==> config.mk <==
export PLATFORM = asap7
export DESIGN_NAME = vga_digit_renderer
export DESIGN_NICKNAME = d
export VERILOG_FILES = /design/src/rtl/vga_digit_renderer.sv
export SDC_FILE = /design/constraint.sdc
export NUM_CORES = 1
export LEC_CHECK = 0
export ABC_AREA = 1
export BUFFER_PORTS_ARGS = -buffer_cell BUFx2_ASAP7_75t_R
export CAP_MARGIN = 10
export CORE_MARGIN = 1
export CORE_UTILIZATION = 40
export CORNER = BC
export DETAILED_ROUTE_END_ITERATION = 10
export HOLD_SLACK_MARGIN = 6.0
export PLACE_DENSITY = 0.69
export SYNTH_ARGS = -nofsm -noshare
export SYNTH_HDL_FRONTEND = slang
export SYNTH_SLANG_ARGS = --single-unit
==> constraint.sdc <==
# times in ps, capacitances in fF
create_clock -name clk -period 610 [get_ports clk]
set_clock_uncertainty 10 [all_clocks]
set_input_delay 183 -clock clk [delete_from_list [all_inputs] [get_ports clk]]
set_output_delay 183 -clock clk [all_outputs]
set_load 1 [all_outputs]
==> src/rtl/vga_digit_renderer.sv <==
// Text-pixel stage: maps pixel coordinates onto six 8x8 digit glyphs and emits a 2-tick pipelined RGB stream.
// Optional feature macro: VGA_DIGIT_BLINK_EN (adds blink_sel and a frame counter for digit blinking).
module vga_digit_renderer #(
   parameter int unsigned X0         = 256,
   parameter int unsigned Y0         = 224,
   parameter int unsigned SCALE_LOG2 = 2,
   parameter int unsigned V_ACTIVE   = 480,
   parameter logic [7:0]  FG_COLOR   = 8'hFF,
   parameter logic [7:0]  BG_COLOR   = 8'h00
) (
   input  logic        clk,
   input  logic        rst,
   input  logic        pix_tick,
   input  logic        video_on,
   input  logic        hsync_in,
   input  logic        vsync_in,
   input  logic [9:0]  pixel_x,
   input  logic [9:0]  pixel_y,
   input  logic [23:0] digits_in,
   input  logic        upd_req,
`ifdef VGA_DIGIT_BLINK_EN
   input  logic [2:0]  blink_sel,
`endif
   output logic        upd_ack,
   output logic        busy,
   output logic [2:0]  direccion,
   output logic [3:0]  rom,
   input  logic [7:0]  rom_data,
   output logic [7:0]  rgb,
   output logic        hsync_out,
   output logic        vsync_out
);

   localparam int unsigned CW      = 10;
   localparam logic [CW-1:0] X0_V  = CW'(X0);
   localparam logic [CW-1:0] Y0_V  = CW'(Y0);
   localparam logic [CW-1:0] VA_V  = CW'(V_ACTIVE);
   localparam logic [CW-1:0] FLD_W = CW'(48 << SCALE_LOG2);
   localparam logic [CW-1:0] FLD_H = CW'(8 << SCALE_LOG2);

   logic [CW-1:0] w_dx, w_dy;
   logic          w_in_field, w_frame, w_blank, w_bit;
   logic [2:0]    w_idx, w_col, w_row;
   logic [3:0]    w_digit;

   logic [23:0]   r_shadow, r_display;
   logic          r_busy, r_ack;
   logic [2:0]    r_dir, r_col;
   logic [3:0]    r_rom;
   logic          r_show, r_video, r_hs, r_vs;
   logic [7:0]    r_rgb;
   logic          r_hs_out, r_vs_out;

   // Wrapped negative offsets become large unsigned values and fall outside the field.
   assign w_dx       = pixel_x - X0_V;
   assign w_dy       = pixel_y - Y0_V;
   assign w_in_field = (w_dx < FLD_W) && (w_dy < FLD_H);
   assign w_idx      = 3'(w_dx >> (3 + SCALE_LOG2));
   assign w_col      = 3'(w_dx >> SCALE_LOG2);
   assign w_row      = 3'(w_dy >> SCALE_LOG2);
   assign w_frame    = pix_tick && (pixel_x == '0) && (pixel_y == VA_V);
   assign w_bit      = rom_data[3'd7 - r_col];

   always_comb begin
      w_digit = 4'h0;
      case (w_idx)
         3'd0:    w_digit = r_display[23:20];
         3'd1:    w_digit = r_display[19:16];
         3'd2:    w_digit = r_display[15:12];
         3'd3:    w_digit = r_display[11:8];
         3'd4:    w_digit = r_display[7:4];
         3'd5:    w_digit = r_display[3:0];
         default: w_digit = 4'h0;
      endcase
   end

`ifdef VGA_DIGIT_BLINK_EN
   logic [5:0] r_frame_cnt;

   always_ff @(posedge clk or negedge rst) begin
      if (!rst)         r_frame_cnt <= '0;
      else if (w_frame) r_frame_cnt <= r_frame_cnt + 6'd1;
   end

   // blink_sel >= 6 never matches an in-field index, so blinking is off.
   assign w_blank = (w_idx == blink_sel) && r_frame_cnt[5];
`else
   assign w_blank = 1'b0;
`endif

   // Shadow/display double buffer; a request on the frame point queues behind the transfer.
   always_ff @(posedge clk or negedge rst) begin
      if (!rst) begin
         r_shadow  <= '0;
         r_display <= '0;
         r_busy    <= 1'b0;
         r_ack     <= 1'b0;
      end else begin
         r_ack <= 1'b0;
         if (w_frame && r_busy) begin
            r_display <= r_shadow;
            r_ack     <= 1'b1;
            r_busy    <= 1'b0;
         end
         if (upd_req) begin
            r_shadow <= digits_in;
            r_busy   <= 1'b1;
         end
      end
   end

   // Stage 1: ROM address and pixel attributes.
   always_ff @(posedge clk or negedge rst) begin
      if (!rst) begin
         r_dir   <= '0;
         r_rom   <= '0;
         r_col   <= '0;
         r_show  <= 1'b0;
         r_video <= 1'b0;
         r_hs    <= 1'b1;
         r_vs    <= 1'b1;
      end else if (pix_tick) begin
         r_col   <= w_col;
         r_show  <= w_in_field && !w_blank;
         r_video <= video_on;
         r_hs    <= hsync_in;
         r_vs    <= vsync_in;
         if (w_in_field) begin
            r_dir <= w_row;
            r_rom <= w_digit;
         end
      end
   end

   // Stage 2: glyph bit to colour, syncs delayed alongside.
   always_ff @(posedge clk or negedge rst) begin
      if (!rst) begin
         r_rgb    <= '0;
         r_hs_out <= 1'b1;
         r_vs_out <= 1'b1;
      end else if (pix_tick) begin
         r_rgb    <= !r_video ? 8'h00 : ((r_show && w_bit) ? FG_COLOR : BG_COLOR);
         r_hs_out <= r_hs;
         r_vs_out <= r_vs;
      end
   end

   assign upd_ack   = r_ack;
   assign busy      = r_busy;
   assign direccion = r_dir;
   assign rom       = r_rom;
   assign rgb       = r_rgb;
   assign hsync_out = r_hs_out;
   assign vsync_out = r_vs_out;

endmodule

==> results of run 1 <==
## worst min path at each step
stage	to	slack (ps)	cells past startpoint
2_1_floorplan	r_display[18]	27	1
3_3_place_gp	r_display[18]	28	1
3_5_place_dp	r_display[18]	28	1
4_1_cts	r_display[18]	27	1
5_1_grt	r_display[10]	29	1
6_report	r_display[10]	27	1
## registers in the layout, indices dropped and copies added, names as in the netlist, 3 cells and up
register / flops
rom: 4
r_display: 24
r_shadow: 24
direccion: 3
r_col: 3
## area by class of cell
| cell class | count | area, µm² | area share, % |
|---|---|---|---|
| clock buffers | 14 | 1.808 | 2.856 |
| clock inverters | 2 | 0.1750 | 0.2764 |
| inverters | 50 | 2.274 | 3.593 |
| multi-input cells | 212 | 22.57 | 35.65 |
| flip-flops and latches | 67 | 25.40 | 40.12 |
| well taps | 84 | 2.449 | 3.869 |
| tie cells | 67 | 2.931 | 4.629 |
| repair buffers | 78 | 5.701 | 9.005 |
## cells in the mapped netlist, drive strengths merged
library cell	count	share of area, %
AND2	4	0.66
NOR3	2	0.60
AOI21	15	3.3
AO21	31	5.1
BUF	24	5.3
NOR2	60	10
OAI21	64	14
NAND2	17	3.0
OR4	4	0.77
INV	50	4.3
NAND3	15	4.8
TIEHI	1	0.082
DFFASRHQN	67	48
## kinds of logic (layout without fill, tap and decap cells)
family	Yosys count	count (layout)	synth area share, %
compound gates	110	110	22.46
simple gates	102	102	20.04
buf+inv	74	144	9.583
flops	67	67	47.83
other cells	1	67	0.08237
## metal layers
metal	share of wire, %	track usage (%)	up-vias	wire (µm)
M4	11	2.385	36	100
M7	0	0	-	0
M5	4.1	3.163	0	39
M1	-	-	1319	-
M2	41	16.03	1759	382
M3	44	12.22	195	418
M6	0	0	0	0
## power breakdown
group          switching [mW]  internal [mW]
clock                  0.0598         0.0759
combinational          0.0285         0.0200
sequential            0.00851          0.124
total                  0.0969          0.220
## metrics by stage
stage | setup slack, ps | utilization, %
after global routing | 265.5 | 48.76
final | 270.3 | 48.76
after floorplan | 285.0 | -
after CTS | 275.9 | 48.76
after global placement | 230.9 | 47.24
after detailed placement | 228.6 | 47.24
## cells in the final DEF, fill, tap and decap left out
cell type and count:
INVx5 1, TIEHIx1 67, AO21x1 31, INVx3 1, BUFx3 1, BUFx12 2, BUFx8 2, NAND3x2 1
OAI21x1 64, BUFx4 9, NAND2x2 2, AOI21x1 15, NOR2x2 3, INVx1 48, NAND2x1 15, AND2x2 4
OR4x1 4, NOR2x1 57, BUFx2 78, NAND3x1 14, DFFASRHQNx1 67, NOR3x1 2, INVx4 2
==> impl_metrics.toml, run 1 <==
[outcome]
status = "complete, no violations"

[sta]
max_slew.worst_pin.slew_ps = 156.4
finalHoldViolCount = 0
hold-worst-slack_ps = 26.84
fin_setup_tns_ps = 0
slew_viol_final = 0
period_minus_slack_ps = 339.7
max_slew_margin_pct = 51.14
fin_crit_sh_pct = 55.68
max_freq_mhz = 2944
setup_viol = 0
rsz0062_at_grt = "false"

[detailed_routing]
wl_um = 940
drc = 0
wl_per_cell_um = 1.638
drt_iter0_drc = 67
dr.pass1.iters = 3
vias = 3309
drtAntennaViolNets = 0
via_per_inst = 5.765

[setup_path]
critical_path.endpoint = "r_display[0]"
crit_path_max_fanout = 25
cp_cell_sequence = "BUFx2 -> INVx1 -> NAND2x2 -> NOR2x2 -> NAND2x2 -> OAI21x1 -> OAI21x1"
critPathLaunchType = "input port"
cp_num_cells = 7
slowest_delay_ps = 50
path_class = "in -> reg"
required_ps = 630
ff2ff_setup_slack_ps = 414
path_buf_inv = 2
rr_worst_depth = 5
crit_family = "simple AND/OR/NAND/NOR gates"
rr_startpoint = "busy"
reg2reg_to = "r_display[19]"
critPathCaptureType = "register"
crit_path_start = "pixel_x[7]"
crit_slowest_cell = "NAND2x2"
arrival_ps = 360

[cts]
clkTransAtPathRegs_ps = 17
clk_path_buf_depth = 2
postCtsHoldBufs = 0
cts-root-buf = "BUFx4"
cts_resized = 0
postCtsSetupBuffers = 0
clk_latency_ps = 46
cts_tree = "done"
numCtsBuffers = 9
cts_sinks = 67
htreeDepth = 3

[logic_synthesis]
synthCells = 354
synth-warning-count = 1
synthDistinctLibCells = 20
yosysSeqAreaShare_pct = 47.83
synth.ff_latch_count = 67
netlist_area_um2 = 53.10
avgSynthCellArea_um2 = 0.1500

[floorplanning]
rows = 42
die_y_um = 13.52
fp.dieArea_um2 = 182.8
initial_core_util_pct = 40.90
core_region_area_um2 = 129.8
die_x_um = 13.52
io_pins = 78

[pwr]
worst_ir_drop_vdd_mv = 1.270
total_power_mw = 0.3164
cellPowerDensity_mw_per_mm2 = 4998
power_leakage_nw = 28.02

[placement]
port-buffer-count = 77
place_area_um2 = 61.32
hpwl_um = 726.6
place.gp.congestion = 0.5527
dpl.cell_count = 558

[finish]
syn_to_final_growth_pct = 19.22
layoutNonFillerInstCount = 574
layout-drive-gt1-share_pct = 21.63
antenna_cells = 0
nets = 544
finalInstanceArea_um2 = 63.31
fill_cells = 663

[global_routing]
grt_pass1_vias = 3282
grt_pass1_wl_mm = 1.567
overflow = 0
grt_max_degree = 50
track_usage_pct = 6.811

[min_path]
min_from = "r_shadow[10]"
min_path_type = "reg -> reg"

[flow_run]
maxCapViolations = 0
(Power assumes the default switching activity.)
==> run 2, diff against run 1 <==
Settings changed: PLACE_DENSITY 0.69 to 0.71.
Clock period 610 ps to 310 ps, I/O delays scaled along.
==> impl_metrics.toml, run 2 (synthesized netlist as in run 1, its figures left out) <==
[finish]
nets = 549
antenna_cells = 0
fill_cells = 651
utilization_pct = 49.31
layout_commonest_cell = "BUFx2"
syn_to_final_growth_pct = 20.57
finalInstanceArea_um2 = 64.02
layout-drive-gt1-share_pct = 22.42
final_cell_mix = "BUFx2 (78), DFFASRHQNx1 (67), TIEHIx1 (67)"

[cts]
postCtsSetupBuffers = 0
cts_sinks = 67
postCtsHoldBufs = 0
numCtsBuffers = 9
clk_latency_ps = 46
cts_tree = "done"
htreeDepth = 3
cts_resized = 0
clkTransAtPathRegs_ps = 16
clk_path_buf_depth = 2
cts-root-buf = "BUFx4"

[floorplanning]
die_x_um = 13.52
io_pins = 78
initial_core_util_pct = 40.90
die_y_um = 13.52
rows = 42
core_region_area_um2 = 129.8
fp.dieArea_um2 = 182.8

[setup_path]
cp_cell_sequence = "INVx1 -> BUFx2"
crit_path_max_fanout = 9
slowest_delay_ps = 40
crit_family = "buffers and inverters"
critPathCaptureType = "primary output"
crit_path_start = "rgb[6]"
required_ps = 207
rr_startpoint = "busy"
path_buf_inv = 2
crit_slowest_cell = "DFFASRHQNx1"
critPathLaunchType = "register"
arrival_ps = 130
path_class = "reg -> out"

[detailed_routing]
wl_m4_um = 100
via_per_inst = 5.725
wl_um = 903
route.top_layer_used = "M5"
vias = 3315
drt-m2-wl_um = 375
drc = 0
drt_iter0_drc = 56
wl_m3_um = 400
dr.pass1.iters = 3
wl_per_cell_um = 1.560
drtAntennaViolNets = 0

[sta]
period_minus_slack_ps = 232.8
fin_setup_tns_ps = 0
rsz0062_at_grt = "false"
fin_crit_sh_pct = 75.10
max_freq_mhz = 4296
setup_viol = 0
max_slew.worst_pin.slew_ps = 97.41
max_slew_margin_pct = 69.56
slew_viol_final = 0
finalHoldViolCount = 0

[global_routing]
overflow = 0
grt_pass1_wl_mm = 1.497
grt_max_degree = 44
track_usage_pct = 6.402
grt_pass1_vias = 3107

[pwr]
cellPowerDensity_mw_per_mm2 = 9782
worst_ir_drop_vdd_mv = 3.498
power_leakage_nw = 29.03

[flow_run]
maxCapViolations = 0

[outcome]
status = "complete, no violations"

[min_path]
min_path_type = "reg -> reg"
min_from = "r_shadow[18]"

[placement]
place.gp.congestion = 0.5589
hpwl_um = 722.1
port-buffer-count = 77
place_area_um2 = 61.99
==> run 2: changes by cell type in the layout (fill, tap and decap cells not counted), sizes merged <==
cell and change:
BUF +5
==> run 2: worst register-to-register path: stages (launching register included) <==
cell,delay [ps]
DFFASRHQNx1,51
NOR2x1,15
NAND2x1,13
NOR2x1,21
INVx4,33
OAI21x1,26
OAI21x1,8
==> run 2: metrics by stage <==
stage | setup WS, ps | hold WS, ps | power (mW) | instances
after detailed placement | 44.80 | 28.42 | 0.3627 | 563
after CTS | 75.96 | 27.52 | 0.6316 | 579
after global placement | 48.62 | 28.74 | 0.3618 | 563
after floorplan | 75.01 | 27.19 | 0.3277 | 420
after global routing | 69.75 | 28.06 | 0.6479 | 579
final | 77.21 | 26.84 | 0.6263 | 579
==> run 2: metal layers <==
metal  track usage (%)  vias to the layer above
M1                   -                     1330
M2               15.78                     1815
M3               11.08                      147
M4               2.937                       23
M5               1.985                        0
M6                   0                        0
M7                   0                        -
==> run 2: final timing paths <==
kind	end	slack, ps	depth (start not counted)
worst max-delay path	rgb[6]	77	2
min in group asynchronous	r_shadow[8]	47	1
worst max register to register	r_display[5]	119	6
max in group asynchronous	r_display[14]	179	2
worst min register to register	r_display[18]	27	1
worst min-delay path	r_display[18]	27	1
==> run 2: layout make-up <==
cell class | instances | area, µm² | share of cell area (%)
sequential | 67 | 25.40 | 39.67
clock inverter | 2 | 0.1604 | 0.2505
multi-input combinational | 212 | 22.57 | 35.25
tap | 84 | 2.449 | 3.826
timing repair buffer | 83 | 6.371 | 9.952
clock buffer | 14 | 1.866 | 2.915
inverter | 50 | 2.274 | 3.553
tie | 67 | 2.931 | 4.578
==> run 2: where the power goes <==
group | internal (mW) | switching, mW
sequential | 0.243 | 0.0167
clock | 0.156 | 0.114
combinational | 0.0401 | 0.0559
==> run 3, diff against run 2 <==
Settings changed: PLACE_DENSITY 0.71 to 0.69.
Clock period 310 ps to 240 ps, I/O delays scaled along.
==> impl_metrics.toml, run 3 (synthesized netlist as in run 1, its figures left out) <==
[setup_path]
required_ps = 158
path_class = "reg -> out"
arrival_ps = 129
rr_worst_depth = 7
critPathLaunchType = "register"
critPathCaptureType = "primary output"
crit_path_max_fanout = 9

[global_routing]
overflow = 0
grt_pass1_vias = 3372
grt_max_degree = 50
grt_pass1_wl_mm = 1.607
track_usage_pct = 6.991

[placement]
place.gp.congestion = 0.5595
port-buffer-count = 77
pre_cts_ws_ps = 20.33
hpwl_um = 761

[detailed_routing]
drtAntennaViolNets = 0
wl_um = 966
via_per_inst = 5.773
dr.pass1.iters = 4
drt_iter0_drc = 69
wl_per_cell_um = 1.635
drc = 0
vias = 3412

[sta]
slew_viol_final = 0
max_slew_margin_pct = 77.57
fin_setup_tns_ps = 0
max_freq_mhz = 4744
max_slew.worst_pin.slew_ps = 71.77
period_minus_slack_ps = 210.8
rsz0062_at_grt = "false"
setup_viol = 0
fin_ws_ps = 29.22
finalHoldViolCount = 0
fin_crit_sh_pct = 87.83

[finish]
nets = 561
final_cell_mix = "BUFx2 (79), DFFASRHQNx1 (67), TIEHIx1 (67)"
utilization_pct = 49.93
layout-drive-gt1-share_pct = 24.26
syn_to_final_growth_pct = 22.08
layout_commonest_cell = "BUFx2"
antenna_cells = 0

[cts]
clkTransAtPathRegs_ps = 18
cts_tree = "done"
htreeDepth = 3
cts-root-buf = "BUFx4"
postCtsSetupBuffers = 0
clk_path_buf_depth = 2
postCtsHoldBufs = 0
numCtsBuffers = 9
clk_latency_ps = 46
cts_resized = 0
cts_sinks = 67

[outcome]
status = "complete, no violations"

[floorplanning]
initial_core_util_pct = 40.90
core_region_area_um2 = 129.8
die_x_um = 13.52
die_y_um = 13.52
io_pins = 78
rows = 42
fp.dieArea_um2 = 182.8

[pwr]
worst_ir_drop_vdd_mv = 4.508
power_leakage_nw = 30.19
cellPowerDensity_mw_per_mm2 = 11900
total_power_mw = 0.7717

[min_path]
min_path_type = "in -> async"

[flow_run]
maxCapViolations = 0
[run 3: per-stage QoR]
step	std cells	cell area, µm²	hold WS, ps
2_1_floorplan	420	55.99	27.19
3_3_place_gp	575	63.10	28.76
3_5_place_dp	575	63.10	28.84
4_1_cts	591	64.82	21.65
5_1_grt	591	64.82	21.93
6_report	591	64.82	21.87
[run 3: layout make-up]
cell class,instances,area (µm²)
inverter,50,2.274
fill,674,65.00
clock buffer,13,1.473
multi-input combinational,212,22.57
timing repair buffer,95,7.480
sequential,67,25.40
tap,84,2.449
clock inverter,3,0.2479
tie,67,2.931
[run 3: power breakdown]
group,internal (mW),total (mW),switching [mW]
clock network,0.154,0.308,0.154
registers,0.314,0.336,0.0218
logic,0.0543,0.128,0.0733
[run 3: path summary, 6_finish.rpt]
check,startpoint,end,slack [ps]
worst max-delay path,rgb[6],rgb[3],29
worst min-delay path,rst,direccion[0],22
worst max register to register,busy,r_display[5],55
worst min register to register,r_shadow[18],r_display[18],27
max in group asynchronous,rst,r_shadow[19],142
min in group clk,digits_in[8],r_shadow[8],25
[run 3: critical path: stages (launching register included)]
cell and delay (ps):
DFFASRHQNx1 40, INVx1 22, BUFx2 21
[run 3: metal layers]
layer / GRT usage [%] / vias to the layer above / wire length, µm
M7: 0 / - / 0
M6: 0 / 0 / 0
M5: 2.585 / 0 / 33
M4: 2.760 / 30 / 97
M3: 13.13 / 166 / 444
M2: 16.04 / 1863 / 391
M1: - / 1353 / -
